## config.mk

```make
export PLATFORM = ihp-sg13g2
export DESIGN_NAME = bias_bank_pingpong
export DESIGN_NICKNAME = d
export VERILOG_FILES = /design/src/rtl/bias_bank_pingpong.sv
export SDC_FILE = /design/constraint.sdc
export NUM_CORES = 2
export LEC_CHECK = 0
export ABC_CLOCK_PERIOD_IN_PS = 1700
export BUFFER_PORTS_ARGS = -buffer_cell sg13g2_buf_2
export CORE_ASPECT_RATIO = 1.75
export CORE_MARGIN = 20
export CORE_UTILIZATION = 55
export DETAILED_ROUTE_END_ITERATION = 16
export GPL_ROUTABILITY_DRIVEN = 0
export PLACE_DENSITY_LB_ADDON = 0.25
export SYNTH_ARGS = -nofsm -noshare
export SYNTH_HDL_FRONTEND = slang
export SYNTH_SLANG_ARGS = --single-unit
```

## constraint.sdc

```tcl
create_clock -name clk -period 1.7 [get_ports clk]
set_clock_uncertainty 0.1 [all_clocks]
set_input_delay 0.255 -clock clk [delete_from_list [all_inputs] [get_ports clk]]
set_output_delay 0.255 -clock clk [all_outputs]
set_load 0.03 [all_outputs]
```

## src/rtl/bias_bank_pingpong.sv

```systemverilog
// Double-buffered bias bank: a layer of biases streams into the shadow bank while the
// active bank drives one output-channel group per cycle onto a wide registered q word.
module bias_bank_pingpong #(
    parameter int N_adder_tree = 16,
    parameter int DATA_W       = 18,
    parameter int N_GROUPS     = 4,
    parameter int GRP_W        = (N_GROUPS > 1) ? $clog2(N_GROUPS) : 1
) (
    input  logic                             clk,
    input  logic                             rst,
    input  logic                             in_valid,
    output logic                             in_ready,
    input  logic [DATA_W-1:0]                in_data,
    input  logic                             swap,
    input  logic                             next_grp,
    output logic                             shadow_full,
    output logic                             active_valid,
    output logic [GRP_W-1:0]                 grp_idx,
    output logic [N_adder_tree*DATA_W-1:0]   q,
    output logic                             q_valid
);

    localparam int DEPTH = N_adder_tree * N_GROUPS;
    localparam int PTR_W = (DEPTH > 1) ? $clog2(DEPTH) : 1;

    logic [DATA_W-1:0]              bank0 [0:DEPTH-1];
    logic [DATA_W-1:0]              bank1 [0:DEPTH-1];
    logic                           bankSel;
    logic [PTR_W-1:0]               wrPtr;
    logic [PTR_W-1:0]               grpBase;
    logic [N_adder_tree*DATA_W-1:0] qNext;
    logic                           accept;
    logic                           lastWord;
    logic                           swapTake;

    assign in_ready = !shadow_full;
    assign accept   = in_valid && in_ready;
    assign lastWord = (wrPtr == PTR_W'(DEPTH - 1));
    assign swapTake = swap && shadow_full;

    // Loads always target the bank that is not currently selected for output.
    always_ff @(posedge clk) begin
        if (accept) begin
            if (bankSel)
                bank0[wrPtr] <= in_data;
            else
                bank1[wrPtr] <= in_data;
        end
    end

    // Gather the lanes of the current group from the active bank, zeroed until a layer is live.
    always_comb begin
        qNext   = '0;
        grpBase = PTR_W'(grp_idx) * PTR_W'(N_adder_tree);
        if (active_valid) begin
            for (int i = 0; i < N_adder_tree; i++) begin
                qNext[i*DATA_W +: DATA_W] = bankSel ? bank1[grpBase + PTR_W'(i)]
                                                    : bank0[grpBase + PTR_W'(i)];
            end
        end
    end

    always_ff @(posedge clk) begin
        if (rst) begin
            bankSel      <= 1'b0;
            wrPtr        <= '0;
            shadow_full  <= 1'b0;
            active_valid <= 1'b0;
            grp_idx      <= '0;
            q            <= '0;
            q_valid      <= 1'b0;
        end else begin
            if (accept) begin
                if (lastWord) begin
                    wrPtr       <= '0;
                    shadow_full <= 1'b1;
                end else begin
                    wrPtr <= wrPtr + 1'b1;
                end
            end

            // An accepted swap restarts at group 0 and overrides a simultaneous group advance.
            if (swapTake) begin
                bankSel      <= !bankSel;
                shadow_full  <= 1'b0;
                active_valid <= 1'b1;
                grp_idx      <= '0;
            end else if (next_grp && active_valid) begin
                if (grp_idx == GRP_W'(N_GROUPS - 1))
                    grp_idx <= '0;
                else
                    grp_idx <= grp_idx + 1'b1;
            end

            q       <= qNext;
            q_valid <= active_valid;
        end
    end

endmodule

```

## ihp-sg13g2_excerpts/config.mk

```make
# From ihp-sg13g2/config.mk (excerpt)
# A value set with ?= is a default, which the design's own settings replace.
export DONT_USE_CELLS += \
sg13g2_lgcp_1 \
sg13g2_sighold \
sg13g2_slgcp_1 \
sg13g2_dfrbp_2
export IO_PLACER_V ?= Metal2
export IO_PLACER_H ?= Metal3
export CORE_MARGIN ?= 17.5
export PLACE_DENSITY ?= 0.65
export MIN_ROUTING_LAYER    ?= Metal2
export MAX_ROUTING_LAYER    ?= Metal5
```

## ihp-sg13g2_excerpts/tech.lef

```lef
# From ihp-sg13g2/lef/sg13g2_tech.lef (excerpt)
LAYER Metal2
  TYPE ROUTING ;
  DIRECTION VERTICAL ;
  PITCH 0.48 ;
  WIDTH 0.20 ;
END Metal2
LAYER Metal3
  TYPE ROUTING ;
  DIRECTION HORIZONTAL ;
  PITCH 0.42 ;
  WIDTH 0.20 ;
END Metal3
LAYER Metal4
  TYPE ROUTING ;
  DIRECTION VERTICAL ;
  PITCH 0.48 ;
  WIDTH 0.20 ;
END Metal4
LAYER Metal5
  TYPE ROUTING ;
  DIRECTION HORIZONTAL ;
  PITCH 0.42 ;
  WIDTH 0.20 ;
END Metal5
# From ihp-sg13g2/lef/sg13g2_stdcell.lef (excerpt)
SITE CoreSite
  CLASS CORE ;
  SIZE 0.48 BY 3.78 ;
END CoreSite
```

## ihp-sg13g2_excerpts/setRC.tcl

```tcl
# From ihp-sg13g2/setRC.tcl (excerpt)
# kohm/um and pF/um, for estimates until the routed wires are extracted.
set_layer_rc -layer Metal2 -resistance 2.53519E-03 -capacitance 1.69121E-04
set_layer_rc -layer Metal3 -resistance 1.54329E-03 -capacitance 1.82832E-04
set_layer_rc -layer Metal4 -resistance 6.31424E-04 -capacitance 1.66454E-04
set_layer_rc -layer Metal5 -resistance 6.84051E-04 -capacitance 8.57431E-05
set_wire_rc -signal -resistance 2.07259E-03 -capacitance 1.73072E-04
set_wire_rc -clock -resistance 2.48603E-03 -capacitance 1.44812E-04
```

## ihp-sg13g2_excerpts/cells.lib

```liberty
/* Parts of the Liberty data used for synthesis and timing (excerpt, values as in the source).
   Cells: for some kinds of gate, the type with the most total area after synthesis. It also covers
   part of the worst setup path after layout. Delay tables are given for some arcs of that path.
   Further tables are examples, with their first few index points only. Everything else is left out.
   */
/* ihp-sg13g2/lib/sg13g2_stdcell_typ_1p20V_25C.lib */
library (sg13g2_stdcell_typ_1p20V_25C) {
  delay_model : table_lookup;
  capacitive_load_unit (1,pf);
  leakage_power_unit : "1pW";
  time_unit : "1ns";
  voltage_unit : "1V";
  input_threshold_pct_fall : 50;
  input_threshold_pct_rise : 50;
  nom_temperature : 25;
  nom_voltage : 1.2;
  output_threshold_pct_fall : 50;
  output_threshold_pct_rise : 50;
  slew_lower_threshold_pct_fall : 20;
  slew_lower_threshold_pct_rise : 20;
  slew_upper_threshold_pct_fall : 80;
  slew_upper_threshold_pct_rise : 80;
  operating_conditions (sg13g2_stdcell_typ_1p20V_25C) {
    process : 1;
    temperature : 25;
    voltage : 1.2;
  }
  lu_table_template (TIMING_DELAY_7x7ds1) {
    variable_1 : input_net_transition;
    variable_2 : total_output_net_capacitance;
  }
  power_lut_template (passive_POWER_7x1ds1) {
    variable_1 : input_transition_time;
  }
  cell (sg13g2_a22oi_1) {
    area : 10.8486;
    cell_leakage_power : 138.865;
    pin (Y) {
      direction : "output";
      function : "!((A1*A2)+(B1*B2))";
    }
    pin (A1) {
      direction : "input";
      capacitance : 0.00310361;
    }
    pin (A2) {
      direction : "input";
      capacitance : 0.00309569;
    }
    pin (B1) {
      direction : "input";
      capacitance : 0.00303787;
    }
    pin (B2) {
      direction : "input";
      capacitance : 0.00301539;
    }
  }
  cell (sg13g2_buf_1) {
    area : 7.2576;
    pin (X) {
      direction : "output";
      function : "A";
      timing () {
        related_pin : "A";
        timing_sense : positive_unate;
        timing_type : combinational;
        cell_fall (TIMING_DELAY_7x7ds1) {
          index_1 ("0.0186, 0.0966, 0.174, 0.3294, 0.6408, 1.263, 2.5074");
          index_2 ("0.001, 0.0234, 0.039, 0.0648, 0.108, 0.18, 0.3");
          values ( \
            "0.0526983, 0.107891, 0.142774, 0.200168, 0.296146, 0.455843, 0.722237", \
            "0.0854813, 0.142136, 0.177085, 0.234525, 0.330515, 0.491617, 0.756459", \
            "0.105421, 0.163464, 0.198522, 0.256115, 0.352066, 0.511884, 0.778005", \
            "0.132725, 0.194589, 0.229552, 0.287209, 0.383192, 0.54323, 0.809102", \
            "0.16867, 0.237272, 0.27227, 0.32979, 0.425438, 0.585066, 0.851331", \
            "0.212305, 0.292907, 0.329177, 0.387075, 0.482603, 0.641712, 0.908017", \
            "0.262584, 0.362418, 0.402889, 0.463657, 0.559591, 0.719389, 0.985341" \
          );
        }
      }
    }
    pin (A) {
      direction : "input";
      capacitance : 0.00226339;
    }
  }
  cell (sg13g2_buf_8) {
    area : 23.5872;
    cell_leakage_power : 692.69;
    pin (X) {
      direction : "output";
      function : "A";
    }
    pin (A) {
      direction : "input";
      capacitance : 0.00856578;
    }
  }
  cell (sg13g2_dfrbpq_1) {
    area : 48.9888;
    cell_leakage_power : 510.516;
    pin (Q) {
      direction : "output";
      function : "IQ";
    }
    pin (CLK) {
      direction : "input";
      capacitance : 0.00276968;
      internal_power () {
        rise_power (passive_POWER_7x1ds1) {
          index_1 ("0.0186, 0.0966");
          values ( \
            "0.0110468, 0.0106605" \
          );
        }
      }
    }
    pin (D) {
      direction : "input";
      capacitance : 0.00141962;
    }
    pin (RESET_B) {
      direction : "input";
      capacitance : 0.00508666;
    }
    ff (IQ,IQN) {
      clear : "RESET_B'";
      clocked_on : "CLK";
      next_state : "D";
    }
  }
  cell (sg13g2_mux2_1) {
    area : 18.144;
    cell_leakage_power : 246.339;
    pin (X) {
      direction : "output";
      function : "(!S*A0)+(S*A1)";
    }
    pin (A0) {
      direction : "input";
      capacitance : 0.00278055;
    }
    pin (A1) {
      direction : "input";
      capacitance : 0.00288461;
    }
    pin (S) {
      direction : "input";
      capacitance : 0.00505031;
    }
  }
  cell (sg13g2_nor2_1) {
    area : 7.2576;
    pin (Y) {
      direction : "output";
      function : "!(A+B)";
      timing () {
        related_pin : "A";
        timing_sense : negative_unate;
        timing_type : combinational;
        cell_rise (TIMING_DELAY_7x7ds1) {
          index_1 ("0.0186, 0.0966, 0.174, 0.3294, 0.6408, 1.263, 2.5074");
          index_2 ("0.001, 0.0234, 0.039, 0.0648, 0.108, 0.18, 0.3");
          values ( \
            "0.0419479, 0.172917, 0.262696, 0.410879, 0.65908, 1.07259, 1.76256", \
            "0.0656106, 0.20404, 0.294121, 0.442904, 0.691418, 1.10509, 1.79543", \
            "0.078468, 0.231196, 0.322426, 0.471306, 0.720053, 1.13415, 1.82326", \
            "0.0942048, 0.278964, 0.376611, 0.528871, 0.778382, 1.19248, 1.88214", \
            "0.113173, 0.354733, 0.468592, 0.635964, 0.89528, 1.31255, 2.0027", \
            "0.138483, 0.462657, 0.607311, 0.806095, 1.09842, 1.54006, 2.23976", \
            "0.171975, 0.607649, 0.801928, 1.06065, 1.41535, 1.92632, 2.68189" \
          );
        }
      }
    }
    pin (A) {
      direction : "input";
      capacitance : 0.00304068;
    }
    pin (B) {
      direction : "input";
      capacitance : 0.00291906;
    }
  }
}
```

# Cells and area after synthesis, for the excerpt's cell types
# synth_cell_usage
lib_cell	n	area_um2
dfrbpq_1	2606	127664.8
mux2_1	3434	62306.5
a22oi_1	538	5836.5
buf_8	162	3821.1
buf_1	362	2627.3
nor2_1	108	783.8
types not in the excerpt (29)	893	9485.7
all cells	8103	212525.7

# Worst setup path after layout, arc by arc
# With extracted wires. A load is pins plus wire; the timer also models wire resistance, so a delay can differ from the table's value at that load.
# layout_path_start
path_type	flip-flop to flip-flop
launch_clk_at_ns	0.4432
# layout_path_arcs
lib_cell	pins	edge_in_out	input_wire_delay_ns	in_slew_ns	fanout	output_load_pF	arc_delay_ns
dfrbpq_1	CLK->Q	rise->fall	0.0000	0.0254	7	0.0312	0.2294
buf_1	A->X	fall->fall	0.0002	0.1010	3	0.0171	0.1272
nor2_2	A->Y	fall->rise	0.0001	0.0622	4	0.0213	0.1165
nand4_1	D->Y	rise->fall	0.0001	0.1087	1	0.0057	0.1496
buf_2	A->X	fall->fall	0.0001	0.1073	5	0.0610	0.1780
nor2_1	A->Y	fall->rise	0.0036	0.1024	2	0.0092	0.1177
buf_2	A->X	rise->rise	0.0001	0.0970	3	0.0260	0.1321
buf_4	A->X	rise->rise	0.0009	0.0641	8	0.0814	0.1590
mux2_1	S->X	rise->fall	0.0027	0.0968	1	0.0059	0.1865
# layout_path_end
t_arrival_ns	1.8470
t_required_ns	1.9098
path_slack_ns	0.0627

==> flow_summary.ini <==
[outcome]
status = finished, violations left
violations = fanout limit

[die]
rows = 216
floorplan.initialDensity = 0.555
die_area_sq_mm = 0.440
io_pins = 317
nWellTaps = 0
core_sq_mm = 0.383
dieWidth_um = 510
die_y_um = 862

[cts]
cts_root_buf = buf_16
cts_tree = done
clk_path_buf_depth = 4
cts_sinks = 2606
path_clk_slew_ps = 30
numCtsBuffers = 399
clock_latency_ps = 450
h-tree-depth = 6

[synth]
synth_cell_types = 35
yosysTopAreaCell = dfrbpq_1
syn_area_sq_mm = 0.213
yosys_warnings = 1
ys_seq_elements = 2606
yosysMostFrequentCell = mux2_1
synth_area_leaders = dfrbpq_1 (60%), mux2_1 (29%), a22oi_1 (2.7%)
syn_area_per_cell_sq_um = 26.2
synth_top_area_frac = 0.601
syn_inst = 8103
synth-seq-area-share = 0.601
ys_top_cells_by_count = mux2_1 (3434), dfrbpq_1 (2606), a22oi_1 (538)
synth-main-ff-cell = dfrbpq_1

[sta]
tightest_slew_ps = 402
final-hold-violation-count = 0
clock.fmax_ghz = 0.611
slew_headroom = 0.839
drv_fanout = 1
fin_crit_sh = 0.963
slew_viol_final = 0
final.min_clock_period_ps = 1640
setup_violations = 0

[critical_path]
cpLargestDelayFamily = buffers and inverters
r2r_end = bank0[44][8]
cp.depth = 8
slowest_delay_ps = 230
arrival_ps = 1850
crit_required_ps = 1910
rr_worst_depth = 8
r2r_slack_ps = 60
path_buf_inv = 4
crit_slowest_cell = dfrbpq_1
worstSetupPathType = register to register
crit_fanout = 8
path_cells = buf_1 -> nor2_2 -> nand4_1 -> buf_2 -> nor2_1 -> buf_2 -> buf_4 -> mux2_1
cp-end-kind = register
crit-reg2reg-launch = wrPtr[0]
crit_top_cell = buf_2
worstSetupStartpointType = register

[power_and_ir_drop]
p_leak_nw = 9640
clock_power_share = 0.394
switching_share = 0.145
p_int_mw = 123
vdd_ir_drop_max_uv = 15100
power.switching_mw = 20.8
seq_power_share = 0.589
p_comb_frac = 0.017
powerDensity_mw_per_mm2 = 546

[global_route]
grt_pass1_vias = 76900
antenna_found_initial = 23
grt_usage = 0.130
grt_remaining_overflow = 0
grt_pass1_wl_mm = 656
grt_max_degree = 9

[routing]
firstDrtPassIters = 5
vias = 74000
drtIter0Drc = 4538
drc = 0
via_per_inst = 6.09
routed_wirelength_mm = 455
drt-wirelength-per-cell_um = 37.4
ant_nets = 0

[finish]
drive_gt1_frac = 0.136
finalNonFillerCells = 12100
n_fill_cell = 15900
syn_to_final_growth_pct = 23.6
utilization = 0.686
nets = 12100

[min_path]
min-delay-start = swap
hold_depth = 5
holdPathEnd = shadow_full
min_path_type = input pin to register

[flow_run]
max_cap_violations = 0

[placed_design]
dpl.cell_count = 11700
portBuffers = 316
hpwlAfterDp_mm = 357
routing by layer:
layer / wire length [um] / global-route usage
Metal5: 115 / 0
Metal4: 19000 / 0.00930
Metal3: 166000 / 0.170
Metal2: 270000 / 0.357
how the worst max path moves through the flow:
stage,startpoint,endpoint,slack (ps)
5_1_grt,grp_idx[0],grp_idx[0],-5
4_1_cts,bankSel,q[37],-20
6_report,wrPtr[0],bank0[44][8],60
3_5_place_dp,in_valid,bank1[27][16],-260
3_3_place_gp,in_valid,bank1[48][3],-200
2_1_floorplan,shadow_full,bank1[20][10],320
layout by cell type (no fill, tap or decap), types with 25 or more instances in the layout:
cell type  instances
dfrbpq_1        2601
buf_2            646
tiehi           2606
nand2_1           44
nor2b_1           25
a22oi_1          538
nand2b_1          37
buf_16           465
buf_1            723
buf_4            172
buf_8            314
mux2_1          3434
a21oi_1          266
nand3_1           29
nor2_1           104
worst reg2reg max path: cells and delay by family, from the launching register on:
kind                   cells  stage delay, ps
multiplexers               1             190
buffers and inverters      4             600
AND/OR/NAND/NOR            3             390
flip-flops                 1             230
stage by stage:
stage / area, sq um / setup TNS (ps) / total power, mW / setup slack (ps) / hold slack [ps]
global placement: 242000 / -29210 / 87.3 / -201 / 207
floorplan: 231000 / 0 / 86.5 / 324 / 199
CTS: 263000 / -15.1 / 143 / -15.1 / 11.0
finish: 263000 / 0 / 143 / 62.7 / 165
detailed placement: 242000 / -44040 / 87.3 / -262 / 209
global route: 263000 / -4.70 / 146 / -4.70 / 0.0213
power by group through the flow:
stage	Sequential (mW)	Combinational (mW)	Clock, mW
final	84.4	2.46	56.5
after global routing	84.4	2.75	58.6
after CTS	84.4	2.33	56.4
after detailed placement	85.0	2.30	0
after global placement	85.0	2.24	0
after floorplan	84.9	1.58	0
sequential cells by signal, indices dropped and copies added (netlist names), named ones only:
| name | cells |
|---|---|
| q_valid | 1 |
| bank0 | 1152 |
| shadow_full | 1 |
| bank1 | 1152 |
| q | 288 |
| grp_idx | 2 |
| wrPtr | 6 |
| active_valid | 1 |
| bankSel | 1 |
final cells by class:
class | count | area, sq um | area share
Sequential cell | 2606 | 128000 | 0.486
Multi-Input combinational cell | 4597 | 73900 | 0.281
Timing Repair Buffer | 1887 | 22200 | 0.0846
Clock buffer | 441 | 20000 | 0.0761
Tie cell | 2606 | 18900 | 0.0720
Inverter | 5 | 30.8 | 0.000117
Antenna cell | 4 | 21.8 | 0.0000828
Clock inverter | 1 | 7.26 | 0.0000276
cell families after synthesis:
kind of cell | Yosys count | share of synthesized area
XOR/XNOR | 8 | 0.000546
multiplexers | 3436 | 0.294
other | 1 | 0.0000341
flip-flops | 2606 | 0.601
AND/OR/NAND/NOR | 324 | 0.0135
buffers and inverters | 899 | 0.0518
AO/OA/AOI/OAI | 829 | 0.0399
repair_timing:
item                                   CTS  global route
resized for setup                       15            27
pin swaps                                3             2
setup buffers                            7             4
setup endpoints to repair              178           512
endpoints found under the hold margin   25             0
hold buffers                             8             0
gates cloned                             0             0
Power figures use the tool's default switching activity.
